This design was run with modified .lib files in place of the original ASAP7 PDK's. Gate delays, capacitances and power were changed (see the excerpt below), so these are not the results of the original ASAP7. The PDK's .lef, .gds and wire RC files are unchanged.

## src/rtl/pss_peak_tracker.sv

```systemverilog
// pss_peak_tracker: multi-channel PSS peak detector with sliding-mean threshold and SSB-period tracking.
module pss_peak_tracker #(
  parameter int NUM_CH       = 3,
  parameter int IN_DW        = 32,
  parameter int WINDOW_LEN   = 8,
  parameter int THRESH_SHIFT = 3,
  parameter int MIN_LEVEL    = 0,
  parameter int SSB_INTERVAL = 38400,
  parameter int TRACK_TOL    = 100,
  parameter int MAX_MISS     = 3,
  parameter bit TRACK_EN     = 1'b1,
  localparam int CW = $clog2(NUM_CH),
  localparam int MW = $clog2(MAX_MISS + 1)
) (
  input  logic                    clk_i,
  input  logic                    reset_ni,
  input  logic [NUM_CH*IN_DW-1:0] s_axis_in_tdata,
  input  logic                    s_axis_in_tvalid,
  input  logic [1:0]              mode_i,
  input  logic [CW-1:0]           requested_N_id_2_i,
  output logic [CW-1:0]           N_id_2_o,
  output logic                    N_id_2_valid_o,
  output logic [IN_DW-1:0]        peak_score_o,
  output logic                    locked_o,
  output logic [MW-1:0]           miss_cnt_o,
  output logic                    correlator_en_o
);
  localparam int LW  = $clog2(WINDOW_LEN);
  localparam int SW  = IN_DW + LW;
  localparam int TW  = IN_DW + THRESH_SHIFT;
  localparam int SCW = $clog2(SSB_INTERVAL + TRACK_TOL + 1);
  typedef enum logic [1:0] {IDLE, SEARCH, TRACK, PAUSED} state_t;
  state_t state;
  logic [IN_DW-1:0] hist [NUM_CH][WINDOW_LEN];
  logic [SW-1:0] sum [NUM_CH];
  logic [LW:0] fill;
  logic [SCW-1:0] cnt, cur;
  logic [IN_DW-1:0] x, cand_x;
  logic [TW-1:0] thr;
  logic [CW-1:0] cand_id;
  logic cand_ok, full, pause, find, win, hit;
  assign pause = mode_i[1];
  assign find  = mode_i == 2'd1;
  assign full  = fill == (LW + 1)'(WINDOW_LEN);
  // cur is the position of the sample being presented, counted from the last hit
  assign cur   = cnt + 1'b1;
  assign win   = cur >= SCW'(SSB_INTERVAL - TRACK_TOL) && cur <= SCW'(SSB_INTERVAL + TRACK_TOL);
  assign hit   = cand_ok && cand_id == N_id_2_o && win;
  always_ff @(posedge clk_i) begin
    if (!reset_ni || pause) begin
      fill <= '0;
      for (int c = 0; c < NUM_CH; c++) begin
        sum[c] <= '0;
        for (int k = 0; k < WINDOW_LEN; k++) hist[c][k] <= '0;
      end
    end else if (s_axis_in_tvalid) begin
      fill <= full ? fill : fill + 1'b1;
      for (int c = 0; c < NUM_CH; c++) begin
        sum[c] <= sum[c] + SW'(s_axis_in_tdata[c*IN_DW +: IN_DW]) - SW'(hist[c][WINDOW_LEN-1]);
        hist[c][0] <= s_axis_in_tdata[c*IN_DW +: IN_DW];
        for (int k = 1; k < WINDOW_LEN; k++) hist[c][k] <= hist[c][k-1];
      end
    end
  end
  // strictly-greater keeps the lowest index on ties
  always_comb begin
    cand_ok = 1'b0;
    cand_id = '0;
    cand_x  = '0;
    x       = '0;
    thr     = '0;
    for (int c = 0; c < NUM_CH; c++) begin
      x   = s_axis_in_tdata[c*IN_DW +: IN_DW];
      thr = TW'(sum[c] >> LW) << THRESH_SHIFT;
      if (s_axis_in_tvalid && full && x > IN_DW'(MIN_LEVEL) && TW'(x) >= thr &&
          (!find || requested_N_id_2_i == CW'(c)) && (!cand_ok || x > cand_x)) begin
        cand_ok = 1'b1;
        cand_id = CW'(c);
        cand_x  = x;
      end
    end
  end
  always_ff @(posedge clk_i) begin
    if (!reset_ni) begin
      state           <= IDLE;
      N_id_2_o        <= '0;
      N_id_2_valid_o  <= 1'b0;
      peak_score_o    <= '0;
      locked_o        <= 1'b0;
      miss_cnt_o      <= '0;
      correlator_en_o <= 1'b0;
      cnt             <= '0;
    end else begin
      N_id_2_valid_o  <= 1'b0;
      correlator_en_o <= !pause;
      if (pause) begin
        state      <= PAUSED;
        locked_o   <= 1'b0;
        miss_cnt_o <= '0;
      end else begin
        case (state)
          IDLE, PAUSED: state <= SEARCH;
          SEARCH: if (cand_ok) begin
            N_id_2_valid_o <= 1'b1;
            N_id_2_o       <= cand_id;
            peak_score_o   <= cand_x;
            if (TRACK_EN) begin
              state      <= TRACK;
              locked_o   <= 1'b1;
              cnt        <= '0;
              miss_cnt_o <= '0;
            end
          end
          TRACK: if (find && requested_N_id_2_i != N_id_2_o) begin
            state      <= SEARCH;
            locked_o   <= 1'b0;
            miss_cnt_o <= '0;
          end else if (s_axis_in_tvalid) begin
            if (hit) begin
              N_id_2_valid_o <= 1'b1;
              peak_score_o   <= cand_x;
              cnt            <= '0;
              miss_cnt_o     <= '0;
            end else if (cur == SCW'(SSB_INTERVAL + TRACK_TOL)) begin
              if (miss_cnt_o == MW'(MAX_MISS - 1)) begin
                state      <= SEARCH;
                locked_o   <= 1'b0;
                miss_cnt_o <= '0;
              end else begin
                miss_cnt_o <= miss_cnt_o + 1'b1;
                cnt        <= SCW'(TRACK_TOL);
              end
            end else cnt <= cur;
          end
        endcase
      end
    end
  end
endmodule

```

## config.mk

```make
export PLATFORM = asap7
export DESIGN_NAME = pss_peak_tracker
export DESIGN_NICKNAME = d
export VERILOG_FILES = /design/src/rtl/pss_peak_tracker.sv
export SDC_FILE = /design/constraint.sdc
export NUM_CORES = 2
export LEC_CHECK = 0
export BUFFER_PORTS_ARGS = -buffer_cell BUFx2_ASAP7_75t_R
export CAP_MARGIN = 30
export CORE_UTILIZATION = 28
export CORNER = TC
export CTS_BUF_LIST = BUFx4_ASAP7_75t_R BUFx8_ASAP7_75t_R
export DETAILED_ROUTE_END_ITERATION = 6
export GPL_ROUTABILITY_DRIVEN = 0
export PLACE_DENSITY = 0.47
export SKIP_CTS_REPAIR_TIMING = 1
export SLEW_MARGIN = 20
export SYNTH_ARGS = -nofsm -noshare
export SYNTH_HDL_FRONTEND = slang
export SYNTH_SLANG_ARGS = --single-unit
export TC_NLDM_LIB_FILES = /design/modified/asap7sc7p5t_AO_RVT_TT_nldm_211120.lib /design/modified/asap7sc7p5t_INVBUF_RVT_TT_nldm_220122.lib /design/modified/asap7sc7p5t_OA_RVT_TT_nldm_211120.lib /design/modified/asap7sc7p5t_SIMPLE_RVT_TT_nldm_211120.lib /design/modified/asap7sc7p5t_SEQ_RVT_TT_nldm_220123.lib
export TNS_END_PERCENT = 100
```

## constraint.sdc

```tcl
# times in ps, capacitances in fF
create_clock -name clk_i -period 3370 [get_ports clk_i]
set_input_delay 1011 -clock clk_i [delete_from_list [all_inputs] [get_ports clk_i]]
set_output_delay 1011 -clock clk_i [all_outputs]
set_load 5 [all_outputs]
```

## asap7_excerpts/config.mk

```make
# From asap7/config.mk (excerpt)
# The design's config.mk overrides what is set with ?=.
export DONT_USE_CELLS          = *x1p*_ASAP7* *xp*_ASAP7*
export DONT_USE_CELLS          += SDF* ICG*
export IO_PLACER_H             ?= M4
export IO_PLACER_V             ?= M5
export MIN_ROUTING_LAYER       ?= M2
export MIN_CLK_ROUTING_LAYER   ?= M4
export MAX_ROUTING_LAYER       ?= M7
```

## asap7_excerpts/tech.lef

```lef
# From asap7/lef/asap7_tech_1x_201209.lef (excerpt)
LAYER M1
  TYPE ROUTING ;
  DIRECTION VERTICAL ;
  PITCH 0.036 ;
  WIDTH 0.018 ;
END M1
LAYER M2
  TYPE ROUTING ;
  DIRECTION HORIZONTAL ;
  WIDTH 0.018 ;
  PITCH 0.045 0.036 ;
END M2
LAYER M3
  TYPE ROUTING ;
  DIRECTION VERTICAL ;
  PITCH 0.036 ;
  WIDTH 0.018 ;
END M3
LAYER M4
  TYPE ROUTING ;
  DIRECTION HORIZONTAL ;
  PITCH 0.048 ;
  WIDTH 0.024 ;
END M4
LAYER M5
  TYPE ROUTING ;
  DIRECTION VERTICAL ;
  PITCH 0.048 ;
  WIDTH 0.024 ;
END M5
LAYER M6
  TYPE ROUTING ;
  DIRECTION HORIZONTAL ;
  PITCH 0.064 ;
  WIDTH 0.032 ;
END M6
LAYER M7
  TYPE ROUTING ;
  DIRECTION VERTICAL ;
  PITCH 0.064 ;
  WIDTH 0.032 ;
  TYPE ROUTING ;
  DIRECTION VERTICAL ;
END M7
# From asap7/lef/asap7sc7p5t_28_R_1x_220121a.lef (excerpt)
SITE asap7sc7p5t
  CLASS CORE ;
  SIZE 0.054 BY 0.270 ;
END asap7sc7p5t
```

## asap7_excerpts/setRC.tcl

```tcl
# From asap7/setRC.tcl (excerpt)
# Resistance in kohm and capacitance in fF, per um of wire. Final timing uses extracted values instead.
set_layer_rc -layer M2 -resistance 4.62311E-02 -capacitance 1.84542E-01
set_layer_rc -layer M3 -resistance 3.63251E-02 -capacitance 1.53955E-01
set_layer_rc -layer M4 -resistance 2.03083E-02 -capacitance 1.89434E-01
set_layer_rc -layer M5 -resistance 1.93005E-02 -capacitance 1.71593E-01
set_layer_rc -layer M6 -resistance 1.18619E-02 -capacitance 1.76146E-01
set_layer_rc -layer M7 -resistance 1.25311E-02 -capacitance 1.47030E-01
set_wire_rc -signal -resistance 3.23151E-02 -capacitance 1.73323E-01
set_wire_rc -clock -resistance 5.13971E-02 -capacitance 1.44549E-01
```

## asap7_excerpts/modified/cells.lib

```liberty
/* modified .lib: these are not the original PDK's values */
/* Excerpt of the modified library that the flow read. It holds, for a selection of cell families,
   the type with the most total area after synthesis. Some cells of the worst setup path after
   layout are included. Delay tables are given for some arcs of that path, cut to the rows and
   columns near its slews and loads. Where several tables fit an arc's edges, the slowest sets its
   delay; tables that set no delay on this path are left out. Further tables are examples, with
   their first few index points only. Units and nominal conditions, the same in each file, are given
   once. Other cells, attributes and tables are omitted. */
/* /design/modified/asap7sc7p5t_AO_RVT_TT_nldm_211120.lib (modified) */
library (asap7sc7p5t_AO_RVT_TT_nldm_211120) {
  delay_model : table_lookup;
  capacitive_load_unit (1,ff);
  leakage_power_unit : "1pW";
  time_unit : "1ps";
  voltage_unit : "1V";
  input_threshold_pct_fall : 50;
  input_threshold_pct_rise : 50;
  nom_voltage : 0.7;
  output_threshold_pct_fall : 50;
  output_threshold_pct_rise : 50;
  slew_lower_threshold_pct_fall : 10;
  slew_lower_threshold_pct_rise : 10;
  slew_upper_threshold_pct_fall : 90;
  slew_upper_threshold_pct_rise : 90;
  lu_table_template (delay_template_7x7_x1) {
    variable_1 : input_net_transition;
    variable_2 : total_output_net_capacitance;
  }
  cell (AO21x1_ASAP7_75t_R) {
    area : 0.08748;
    leakage_power () {
      value : 114.053;
    }
    pin (Y) {
      direction : output;
      function : "(A1 * A2) + (B)";
      max_capacitance : 46.08;
    }
    pin (A1) {
      direction : input;
      capacitance : 0.556025;
    }
    pin (A2) {
      direction : input;
      capacitance : 0.57002;
    }
    pin (B) {
      direction : input;
      capacitance : 0.570737;
    }
  }
  cell (AO22x1_ASAP7_75t_R) {
    area : 0.13122;
    pin (Y) {
      direction : output;
      function : "(A1 * A2) + (B1 * B2)";
      max_capacitance : 46.08;
      timing () {
        related_pin : "B1";
        timing_sense : positive_unate;
        timing_type : combinational;
        when : "(!A1 * A2 * B2)";
        cell_rise (delay_template_7x7_x1) {
          index_1 ("10, 20");
          index_2 ("0.72, 1.44");
          values ( \
            "20.068, 23.4197", \
            "22.1261, 25.4751" \
          );
        }
      }
    }
    pin (A1) {
      direction : input;
      capacitance : 0.373286;
    }
    pin (A2) {
      direction : input;
      capacitance : 0.408576;
    }
    pin (B1) {
      direction : input;
      capacitance : 0.396932;
    }
    pin (B2) {
      direction : input;
      capacitance : 0.423442;
    }
  }
}
/* /design/modified/asap7sc7p5t_INVBUF_RVT_TT_nldm_220122.lib (modified) */
library (asap7sc7p5t_INVBUF_RVT_TT_nldm_211120) {
  lu_table_template (delay_template_7x7_x1) {
    variable_1 : input_net_transition;
    variable_2 : total_output_net_capacitance;
  }
  cell (BUFx2_ASAP7_75t_R) {
    area : 0.0729;
    leakage_power () {
      value : 162.347;
    }
    pin (Y) {
      direction : output;
      function : "A";
      max_capacitance : 92.16;
    }
    pin (A) {
      direction : input;
      capacitance : 0.65182;
    }
  }
  cell (BUFx3_ASAP7_75t_R) {
    area : 0.08748;
    pin (Y) {
      direction : output;
      function : "A";
      max_capacitance : 92.16;
      timing () {
        related_pin : "A";
        timing_sense : positive_unate;
        timing_type : combinational;
        cell_fall (delay_template_7x7_x1) {
          index_1 ("20, 40");
          index_2 ("23.04, 46.08");
          values ( \
            "40.5591, 62.0983", \
            "46.166, 67.6685" \
          );
        }
      }
    }
    pin (A) {
      direction : input;
      capacitance : 0.7681;
    }
  }
  cell (INVx1_ASAP7_75t_R) {
    area : 0.04374;
    leakage_power () {
      value : 48.6009;
    }
    pin (Y) {
      direction : output;
      function : "!A";
      max_capacitance : 46.08;
      timing () {
        related_pin : "A";
        timing_sense : negative_unate;
        timing_type : combinational;
        cell_rise (delay_template_7x7_x1) {
          index_1 ("5, 10");
          index_2 ("0.72, 1.44, 2.88");
          values ( \
            "6.14736, 8.75871, 13.8622", \
            "7.74243, 10.3382, 15.4085" \
          );
        }
      }
    }
    pin (A) {
      direction : input;
      capacitance : 0.626127;
    }
  }
}
/* /design/modified/asap7sc7p5t_OA_RVT_TT_nldm_211120.lib (modified) */
library (asap7sc7p5t_OA_RVT_TT_nldm_211120) {
  lu_table_template (delay_template_7x7_x1) {
    variable_1 : input_net_transition;
    variable_2 : total_output_net_capacitance;
  }
  power_lut_template (power_template_7x7_x1) {
    variable_1 : input_transition_time;
    variable_2 : total_output_net_capacitance;
  }
  cell (OA211x2_ASAP7_75t_R) {
    area : 0.11664;
    leakage_power () {
      value : 156.862;
    }
    pin (Y) {
      direction : output;
      function : "(A1 * B * C) + (A2 * B * C)";
      max_capacitance : 92.16;
      timing () {
        related_pin : "A2";
        timing_sense : positive_unate;
        timing_type : combinational;
        cell_fall (delay_template_7x7_x1) {
          index_1 ("80, 160");
          index_2 ("1.44, 2.88");
          values ( \
            "45.3, 48.7895", \
            "58.2309, 62.0058" \
          );
        }
      }
      internal_power () {
        related_pin : "C";
        when : "(!A1 * A2 * B)";
        rise_power (power_template_7x7_x1) {
          index_1 ("5, 10");
          index_2 ("1.44, 2.88, 5.76");
          values ( \
            "0.24266, 0.250631, 0.260814", \
            "0.240118, 0.248268, 0.259152" \
          );
        }
      }
    }
    pin (A1) {
      direction : input;
      capacitance : 0.556425;
    }
    pin (A2) {
      direction : input;
      capacitance : 0.589275;
    }
    pin (B) {
      direction : input;
      capacitance : 0.448946;
    }
    pin (C) {
      direction : input;
      capacitance : 0.461078;
    }
  }
}
/* /design/modified/asap7sc7p5t_SIMPLE_RVT_TT_nldm_211120.lib (modified) */
library (asap7sc7p5t_SIMPLE_RVT_TT_nldm_211120) {
  lu_table_template (delay_template_7x7_x1) {
    variable_1 : input_net_transition;
    variable_2 : total_output_net_capacitance;
  }
  power_lut_template (power_template_7x7_x1) {
    variable_1 : input_transition_time;
    variable_2 : total_output_net_capacitance;
  }
  cell (AND2x2_ASAP7_75t_R) {
    area : 0.08748;
    pin (Y) {
      direction : output;
      function : "(A * B)";
      max_capacitance : 92.16;
      timing () {
        related_pin : "A";
        timing_sense : positive_unate;
        timing_type : combinational;
        cell_rise (delay_template_7x7_x1) {
          index_1 ("20, 40, 80");
          index_2 ("23.04, 46.08, 92.16");
          values ( \
            "48.1139, 80.5396, 145.285", \
            "50.9752, 83.4001, 148.152", \
            "55.1576, 87.5494, 152.314" \
          );
        }
      }
    }
    pin (A) {
      direction : input;
      capacitance : 0.546158;
    }
    pin (B) {
      direction : input;
      capacitance : 0.594744;
    }
  }
  cell (AND3x1_ASAP7_75t_R) {
    area : 0.08748;
    leakage_power () {
      value : 98.7448;
    }
    pin (Y) {
      direction : output;
      function : "(A * B * C)";
      max_capacitance : 46.08;
    }
    pin (A) {
      direction : input;
      capacitance : 0.666423;
    }
    pin (B) {
      direction : input;
      capacitance : 0.624907;
    }
    pin (C) {
      direction : input;
      capacitance : 0.624088;
    }
  }
  cell (FAx1_ASAP7_75t_R) {
    area : 0.20412;
    leakage_power () {
      value : 345.868;
    }
    pin (CON) {
      direction : output;
      function : "(!A * !B) + (!A * !CI) + (!B * !CI)";
      max_capacitance : 46.08;
      timing () {
        related_pin : "A";
        timing_sense : negative_unate;
        timing_type : combinational;
        cell_rise (delay_template_7x7_x1) {
          index_1 ("5, 10");
          index_2 ("0.72, 1.44, 2.88");
          values ( \
            "15.5434, 20.103, 29.1724", \
            "16.8382, 21.4413, 30.4995" \
          );
        }
      }
    }
    pin (SN) {
      direction : output;
      function : "(A * B * !CI) + (A * !B * CI) + (!A * B * CI) + (!A * !B * !CI)";
      max_capacitance : 46.08;
    }
    pin (A) {
      direction : input;
      capacitance : 2.06446;
    }
    pin (B) {
      direction : input;
      capacitance : 2.25628;
    }
    pin (CI) {
      direction : input;
      capacitance : 1.68874;
    }
  }
  cell (NAND2x1_ASAP7_75t_R) {
    area : 0.08748;
    leakage_power () {
      value : 161.487;
    }
    pin (Y) {
      direction : output;
      function : "(!A) + (!B)";
      max_capacitance : 46.08;
      internal_power () {
        related_pin : "B";
        rise_power (power_template_7x7_x1) {
          index_1 ("5, 10");
          index_2 ("0.72, 1.44, 2.88");
          values ( \
            "0.176444, 0.183463, 0.189148", \
            "0.169503, 0.175002, 0.181363" \
          );
        }
      }
    }
    pin (A) {
      direction : input;
      capacitance : 1.16842;
    }
    pin (B) {
      direction : input;
      capacitance : 1.16859;
    }
  }
  cell (NAND3x1_ASAP7_75t_R) {
    area : 0.16038;
    pin (Y) {
      direction : output;
      function : "(!A) + (!B) + (!C)";
      max_capacitance : 46.08;
      timing () {
        related_pin : "C";
        timing_sense : negative_unate;
        timing_type : combinational;
        cell_rise (delay_template_7x7_x1) {
          index_1 ("5, 10, 20");
          index_2 ("0.72, 1.44, 2.88");
          values ( \
            "10.4615, 12.6654, 16.9599", \
            "11.6695, 13.9294, 18.249", \
            "14.3672, 16.5266, 20.8998" \
          );
        }
      }
    }
    pin (A) {
      direction : input;
      capacitance : 1.52642;
    }
    pin (B) {
      direction : input;
      capacitance : 1.48719;
    }
    pin (C) {
      direction : input;
      capacitance : 1.42544;
    }
  }
  cell (NOR2x1_ASAP7_75t_R) {
    area : 0.08748;
    leakage_power () {
      value : 76.3184;
    }
    pin (Y) {
      direction : output;
      function : "(!A * !B)";
      max_capacitance : 46.08;
      timing () {
        related_pin : "A";
        timing_sense : negative_unate;
        timing_type : combinational;
        cell_fall (delay_template_7x7_x1) {
          index_1 ("20, 40, 80, 160, 320");
          index_2 ("0.72, 1.44, 2.88, 5.76, 11.52, 23.04, 46.08");
          values ( \
            "10.1091, 12.1558, 15.7599, 22.6911, 36.511, 64.211, 119.509", \
            "13.4008, 16.2725, 20.7681, 27.9606, 42.0179, 69.4615, 124.572", \
            "18.1199, 21.7623, 27.9708, 37.6164, 52.7529, 80.3418, 135.132", \
            "24.4904, 29.4879, 37.9357, 51.1387, 71.1571, 101.922, 156.712", \
            "33.5378, 40.2346, 51.5374, 69.4617, 96.3954, 137.892, 199.07" \
          );
        }
      }
    }
    pin (A) {
      direction : input;
      capacitance : 0.981333;
    }
    pin (B) {
      direction : input;
      capacitance : 0.996836;
    }
  }
  cell (OR3x1_ASAP7_75t_R) {
    area : 0.08748;
    leakage_power () {
      value : 96.8108;
    }
    pin (Y) {
      direction : output;
      function : "(A) + (B) + (C)";
      max_capacitance : 46.08;
      timing () {
        related_pin : "A";
        timing_sense : positive_unate;
        timing_type : combinational;
        cell_rise (delay_template_7x7_x1) {
          index_1 ("5, 10");
          index_2 ("0.72, 1.44");
          values ( \
            "7.45063, 9.1644", \
            "8.38902, 10.0995" \
          );
        }
      }
    }
    pin (A) {
      direction : input;
      capacitance : 0.745301;
    }
    pin (B) {
      direction : input;
      capacitance : 0.696858;
    }
    pin (C) {
      direction : input;
      capacitance : 0.697218;
    }
  }
  cell (XNOR2x2_ASAP7_75t_R) {
    area : 0.16038;
    leakage_power () {
      value : 191.595;
    }
    pin (Y) {
      direction : output;
      function : "(A * B) + (!A * !B)";
      max_capacitance : 92.16;
      timing () {
        related_pin : "B";
        timing_sense : positive_unate;
        timing_type : combinational;
        when : "A";
        cell_fall (delay_template_7x7_x1) {
          index_1 ("10, 20, 40, 80");
          index_2 ("1.44, 2.88, 5.76");
          values ( \
            "15.888, 17.9885, 21.4252", \
            "17.2966, 19.4008, 22.8355", \
            "19.9776, 22.0761, 25.4974", \
            "24.1451, 26.3607, 29.9305" \
          );
        }
      }
    }
    pin (A) {
      direction : input;
      capacitance : 1.07965;
    }
    pin (B) {
      direction : input;
      capacitance : 1.04379;
    }
  }
}
/* /design/modified/asap7sc7p5t_SEQ_RVT_TT_nldm_220123.lib (modified) */
library (asap7sc7p5t_SEQ_RVT_TT_nldm_220123) {
  lu_table_template (delay_template_7x7) {
    variable_1 : input_net_transition;
    variable_2 : total_output_net_capacitance;
  }
  power_lut_template (passive_power_template_7x1) {
    variable_1 : input_transition_time;
  }
  cell (DFFHQNx1_ASAP7_75t_R) {
    area : 0.2916;
    leakage_power () {
      value : 252.711;
    }
    pin (QN) {
      direction : output;
      function : "IQN";
      max_capacitance : 46.08;
      timing () {
        related_pin : "CLK";
        timing_sense : non_unate;
        timing_type : rising_edge;
        cell_rise (delay_template_7x7) {
          index_1 ("5, 10, 20");
          index_2 ("0.72, 1.44");
          values ( \
            "27.6625, 30.5375", \
            "28.6807, 31.5589", \
            "30.6031, 33.4821" \
          );
        }
      }
    }
    pin (CLK) {
      direction : input;
      capacitance : 0.526957;
      internal_power () {
        when : "(!D * !QN)";
        fall_power (passive_power_template_7x1) {
          index_1 ("5, 10");
          values ( \
            "0.757465, 0.752935" \
          );
        }
      }
    }
    pin (D) {
      direction : input;
      capacitance : 0.620292;
    }
    ff (IQN,IQNN) {
      clocked_on : "CLK";
      next_state : "!D";
    }
  }
}
```

# results with the modified .lib
Cells and area after synthesis, for the excerpt's cell types:

Instances and area
* DFFHQNx1: number 934, area of all instances 272.354 um^2
* OA211x2: number 939, area of all instances 109.525 um^2
* NAND2x1: number 952, area of all instances 83.281 um^2
* INVx1: number 734, area of all instances 32.105 um^2
* BUFx2: number 346, area of all instances 25.223 um^2
* XNOR2x2: number 153, area of all instances 24.538 um^2
* FAx1: number 106, area of all instances 21.637 um^2
* AO21x1: number 94, area of all instances 8.223 um^2
* AND3x1: number 88, area of all instances 7.698 um^2
* OR3x1: number 88, area of all instances 7.698 um^2
* NOR2x1: number 83, area of all instances 7.261 um^2
* AND2x2: number 74, area of all instances 6.474 um^2
* AO22x1: number 28, area of all instances 3.674 um^2
* BUFx3: number 11, area of all instances 0.962 um^2
* NAND3x1: number 6, area of all instances 0.962 um^2
* other types (28): number 740, area of all instances 99.144 um^2
* all cells: number 5376, area of all instances 710.760 um^2

Cell delays on the worst setup path of the routed design:

Extracted parasitics: loads include the wires, and delays are computed at the effective capacitance, not at the whole load.

* kind: input -> register
* input arrival: 1011.0 ps

Arcs
* BUFx2: pins A to Y, edges rise to rise, input wire delay 0.0 ps, input transition 0.1 ps, fanout 9, load capacitance 13.02 fF, cell delay 29.7 ps, arrival at the output 1040.7 ps
* AO22x2: pins B2 to Y, edges rise to rise, input wire delay 6.4 ps, input transition 60.3 ps, fanout 2, load capacitance 1.71 fF, cell delay 33.5 ps, arrival at the output 1080.6 ps
* AO31x2: pins A3 to Y, edges rise to rise, input wire delay 0.1 ps, input transition 13.8 ps, fanout 1, load capacitance 0.47 fF, cell delay 19.0 ps, arrival at the output 1099.6 ps
* AO22x1: pins B1 to Y, edges rise to rise, input wire delay 0.0 ps, input transition 10.1 ps, fanout 1, load capacitance 0.59 fF, cell delay 19.5 ps, arrival at the output 1119.2 ps
* AO22x2: pins B1 to Y, edges rise to rise, input wire delay 0.0 ps, input transition 11.3 ps, fanout 2, load capacitance 2.35 fF, cell delay 23.2 ps, arrival at the output 1142.4 ps
* AO21x1: pins A2 to Y, edges rise to rise, input wire delay 0.5 ps, input transition 15.8 ps, fanout 16, load capacitance 14.71 fF, cell delay 69.3 ps, arrival at the output 1212.2 ps
* OA21x2: pins A1 to Y, edges rise to rise, input wire delay 2.6 ps, input transition 130.2 ps, fanout 37, load capacitance 43.14 fF, cell delay 107.1 ps, arrival at the output 1321.9 ps
* AO21x1: pins A2 to Y, edges rise to rise, input wire delay 6.2 ps, input transition 178.7 ps, fanout 2, load capacitance 2.00 fF, cell delay 41.9 ps, arrival at the output 1370.0 ps
* AND5x1: pins D to Y, edges rise to rise, input wire delay 0.1 ps, input transition 23.0 ps, fanout 2, load capacitance 1.52 fF, cell delay 32.7 ps, arrival at the output 1402.8 ps
* AND4x2: pins A to Y, edges rise to rise, input wire delay 0.2 ps, input transition 16.4 ps, fanout 4, load capacitance 3.98 fF, cell delay 30.2 ps, arrival at the output 1433.2 ps
* AO221x1: pins B1 to Y, edges rise to rise, input wire delay 0.8 ps, input transition 21.0 ps, fanout 15, load capacitance 15.62 fF, cell delay 80.7 ps, arrival at the output 1514.8 ps
* AOI21x1: pins B to Y, edges rise to fall, input wire delay 4.0 ps, input transition 139.8 ps, fanout 1, load capacitance 0.86 fF, cell delay 22.9 ps, arrival at the output 1541.6 ps
* BUFx3: pins A to Y, edges fall to fall, input wire delay 0.0 ps, input transition 35.6 ps, fanout 34, load capacitance 30.51 fF, cell delay 48.5 ps, arrival at the output 1590.1 ps
* OA21x2: pins A2 to Y, edges fall to fall, input wire delay 4.2 ps, input transition 70.7 ps, fanout 3, load capacitance 5.16 fF, cell delay 41.1 ps, arrival at the output 1635.5 ps
* XNOR2x2: pins B to Y, edges fall to fall, input wire delay 1.5 ps, input transition 23.5 ps, fanout 1, load capacitance 1.27 fF, cell delay 17.5 ps, arrival at the output 1654.5 ps
* NAND2x1: pins B to Y, edges fall to rise, input wire delay 0.1 ps, input transition 6.8 ps, fanout 2, load capacitance 2.43 fF, cell delay 11.6 ps, arrival at the output 1666.2 ps
* NOR2x1: pins A to Y, edges rise to fall, input wire delay 0.4 ps, input transition 20.6 ps, fanout 1, load capacitance 0.53 fF, cell delay 9.7 ps, arrival at the output 1676.2 ps
* OA211x2: pins B to Y, edges fall to fall, input wire delay 0.0 ps, input transition 8.8 ps, fanout 2, load capacitance 2.21 fF, cell delay 32.7 ps, arrival at the output 1709.0 ps
* NAND3x1: pins C to Y, edges fall to rise, input wire delay 0.2 ps, input transition 15.6 ps, fanout 2, load capacitance 2.00 fF, cell delay 17.0 ps, arrival at the output 1726.2 ps
* OA21x2: pins A1 to Y, edges rise to rise, input wire delay 0.1 ps, input transition 22.1 ps, fanout 34, load capacitance 28.91 fF, cell delay 63.4 ps, arrival at the output 1789.8 ps
* AO221x1: pins A1 to Y, edges rise to rise, input wire delay 9.0 ps, input transition 125.5 ps, fanout 3, load capacitance 2.40 fF, cell delay 58.1 ps, arrival at the output 1856.8 ps
* AND2x2: pins A to Y, edges rise to rise, input wire delay 0.3 ps, input transition 27.8 ps, fanout 40, load capacitance 34.55 fF, cell delay 59.5 ps, arrival at the output 1916.6 ps
* NOR2x1: pins A to Y, edges rise to fall, input wire delay 11.5 ps, input transition 125.7 ps, fanout 32, load capacitance 26.01 fF, cell delay 96.5 ps, arrival at the output 2024.6 ps
* OA211x2: pins A2 to Y, edges fall to fall, input wire delay 7.0 ps, input transition 153.8 ps, fanout 1, load capacitance 0.72 fF, cell delay 55.3 ps, arrival at the output 2086.9 ps

* data arrival time: 2087.0 ps
* data required time: 3452.3 ps
* slack: 1365.3 ps

# results with the modified .lib
==> impl_metrics.json <==
{
  "fillers": 11300,
  "vdd_ir_drop_max_mv": 0.344,
  "netlist_area_sq_um": 711,
  "start_util": 0.281,
  "post_drt_wl_per_cell_um": 2.90,
  "rr_startpoint": "sum[0][22]",
  "status": "finished clean",
  "reg2reg_slack_ps": 2275,
  "synth_cell_type_count": 43,
  "reg2reg_to": "peak_score_o[22]",
  "async_flop_share": 0,
  "first_iter_violations": 1575,
  "synthCells": 5376,
  "m4WireLength_um": 1500,
  "seq_power_share": 0.518,
  "path_clk_slew_ps": 16,
  "cap_violations": 0,
  "placed_cell_area_sq_um": 714,
  "clock_latency_ps": 95,
  "yosysTopAreaCellShare": 0.383,
  "clock_path_buffers": 3,
  "finalSetupViolCount": 0,
  "routed_wl_um": 17200,
  "avgSynthCellArea_sq_um": 0.132,
  "grt_max_degree": 232,
  "avgViaCountPerCell": 7.96,
  "port_buffers": 141,
  "grt_pass1_vias": 40700,
  "regArea_sq_um": 272,
  "overflow": 0,
  "slowest_delay_ps": 107,
  "p_int_mw": 0.666,
  "n_antenna_cell": 0,
  "worstPathMaxFanout": 40,
  "crit_top_cell": "OA21x2",
  "dr.pass1.iters": 4,
  "final_nets": 5511,
  "cp_top_family": "compound AO/OA/AOI/OAI gates",
  "ys_top_cells_by_area": "DFFHQNx1 (38%), OA211x2 (15%), NAND2x1 (12%)",
  "critPathBufInv": 2,
  "synth_warnings": 2,
  "seq_area_frac_synth": 0.383,
  "p_per_area_nw_per_um2": 1210,
  "dr_wl_m3_um": 7730,
  "dieArea_sq_um": 2740,
  "clock-sinks": 934,
  "cts_tree": "built",
  "final_common_cell": "NAND2x1",
  "final_cell_mix": "NAND2x1 (952), OA211x2 (939), DFFHQNx1 (934)",
  "grt_pass1_wl_um": 24800,
  "crit_end": "peak_score_o[22]",
  "power_frac_clock": 0.260,
  "crit_path_start": "s_axis_in_tdata[24]",
  "cp.required_ps": 3452,
  "htree_levels": 3,
  "wl_m2_um": 7520,
  "period_minus_slack_ps": 2005,
  "slowest_stage": "OA21x2",
  "syn_nets": 5585,
  "area_delta_synth_final_pct": 5.10,
  "layout-drive-gt1-share": 0.360,
  "cp-end-kind": "flop",
  "hpwl_um": 11700,
  "crit_chain": "BUFx2 -> AO22x2 -> AO31x2 -> AO22x1 -> AO22x2 -> AO21x1 -> OA21x2 -> AO21x1 -> AND5x1 -> AND4x2 -> AO221x1 -> AOI21x1 -> BUFx3 -> OA21x2 -> XNOR2x2 -> NAND2x1 -> NOR2x1 -> OA211x2 -> NAND3x1 -> OA21x2 -> AO221x1 -> AND2x2 -> NOR2x1 -> OA211x2",
  "die_w_um": 52.4,
  "synth_seq_cells": 934,
  "die_y_um": 52.4,
  "power_switching_share": 0.265,
  "root_buffer": "BUFx8",
  "vias": 47200,
  "leakagePower_nw": 692,
  "hold_path_class": "flop to flop",
  "ios": 142,
  "ant_nets": 0,
  "core_area_sq_um": 2530,
  "clock_skew_ps": 9.15,
  "rsz0062_at_grt": "false",
  "relSlewSlack": 0.193,
  "track_usage": 0.0727,
  "num_rows": 186,
  "switching_power_mw": 0.240,
  "synth_ff_type": "DFFHQNx1",
  "cts_buffers": 102,
  "worst-setup-path-type": "primary input to flop",
  "hold_viol_final": 0,
  "power_mw": 0.906,
  "period_share": 0.595,
  "post-route-cell-area_sq_um": 747,
  "yosys.area.top_type": "DFFHQNx1",
  "tightest_slew_ps": 258,
  "worst_setup_path_start_kind": "primary input",
  "max_freq_ghz": 0.499,
  "reg2reg_depth": 23,
  "drc_errors": 0,
  "cp.depth": 24,
  "worstPathArrival_ps": 2087,
  "combPwrFrac": 0.222,
  "multiInputGateArea_sq_um": 379,
  "finalMaxSlewViolations": 0,
  "tns_ps": 0
}
==> synthesized netlist by cell type, drive strengths merged (14+ instances only) <==
library cell	count
AND3	88
OA31	16
AOI21	49
FA	106
BUF	364
AO21	95
DFFHQN	934
NOR2	83
AND5	23
OR4	34
OAI21	38
OR2	48
AND4	33
AND2	74
AO31	14
OA22	18
XOR2	84
NAND2	952
INV	734
AO221	37
AOI211	16
MAJ	114
OA21	103
OAI22	20
AO22	30
OA211	939
XNOR2	153
OR3	88
AO211	29
OR5	16
==> sequential cells by signal (all words and copies together) (netlist names) <==
| signal | cells |
|---|---|
| locked_o | 1 |
| state | 2 |
| cnt | 16 |
| peak_score_o | 32 |
| miss_cnt_o | 2 |
| hist | 768 |
| sum | 105 |
| N_id_2_o | 2 |
| correlator_en_o | 1 |
| fill | 4 |
| N_id_2_valid_o | 1 |
==> per-stage QoR <==
step | cells | utilization | setup WS [ps] | hold WS, ps
finish | 5930 | 0.296 | 1365 | 32.8
global route | 5930 | 0.296 | 1360 | 34.7
CTS | 5911 | 0.292 | 1413 | 32.9
detailed placement | 5739 | 0.283 | 1313 | 32.9
global placement | 5737 | 0.282 | 1310 | 32.4
floorplan | 5376 | - | 1523 | 31.6
==> layer usage <==
| layer | track usage | up-vias | part of all wire |
|---|---|---|---|
| M7 | 0.000141 | - | 0.00017 |
| M4 | 0.0245 | 314 | 0.087 |
| M6 | 0 | 2 | 0.000058 |
| M3 | 0.136 | 2145 | 0.45 |
| M1 | - | 18000 | - |
| M5 | 0.0125 | 3 | 0.025 |
| M2 | 0.184 | 26800 | 0.44 |
==> worst min-delay path by stage <==
stage | from | endpoint | slack (ps) | cells after the start
floorplan | miss_cnt_o[1] | miss_cnt_o[1] | 32 | 1
global placement | miss_cnt_o[1] | miss_cnt_o[1] | 32 | 1
detailed placement | miss_cnt_o[1] | miss_cnt_o[1] | 33 | 1
CTS | miss_cnt_o[1] | miss_cnt_o[1] | 33 | 1
global route | miss_cnt_o[1] | miss_cnt_o[1] | 35 | 1
finish | miss_cnt_o[1] | miss_cnt_o[1] | 33 | 1
==> cell type report <==
type	instances	share of cell area
Multi-Input combinational cell	3344	0.508
Sequential cell	934	0.365
Inverter	734	0.0431
Timing Repair Buffer	186	0.0296
Clock buffer	120	0.0281
Tap cell	560	0.0219
Clock inverter	52	0.00519
==> power groups by stage <==
stage | clock [mW] | combinational (mW) | sequential [mW]
floorplan | 0 | 0.178 | 0.481
global route | 0.253 | 0.210 | 0.470
detailed placement | 0 | 0.199 | 0.482
finish | 0.236 | 0.201 | 0.469
global placement | 0 | 0.199 | 0.483
CTS | 0.242 | 0.200 | 0.470
==> cells by family (layout without fill, tap and decap cells) <==
kind of cell | Yosys count | count (layout) | synth area share
AND/OR/NAND/NOR | 1451 | 1451 | 0.183
AO/OA/AOI/OAI | 1436 | 1436 | 0.246
buffers and inverters | 1098 | 1092 | 0.0834
flip-flops | 934 | 934 | 0.383
XOR/XNOR | 237 | 237 | 0.0535
adder cells (fa/ha/maj) | 220 | 220 | 0.0515
==> worst reg2reg max path, stage by stage (launching register included) <==
cell and delay [ps]:
DFFHQNx1 47, XOR2x2 25, OA211x2 23, AO221x1 23, AO22x2 25, AO21x1 70
OA21x2 110, AO21x1 48, AND5x1 33, AND4x2 30, AO221x1 82, AOI21x1 27
BUFx3 49, OA21x2 45, XNOR2x2 19, NAND2x1 12, NOR2x1 10, OA211x2 33
NAND3x1 17, OA21x2 64, AO221x1 67, AND2x2 60, NOR2x1 108, OA211x2 62
Power figures use the tool's default switching activity.
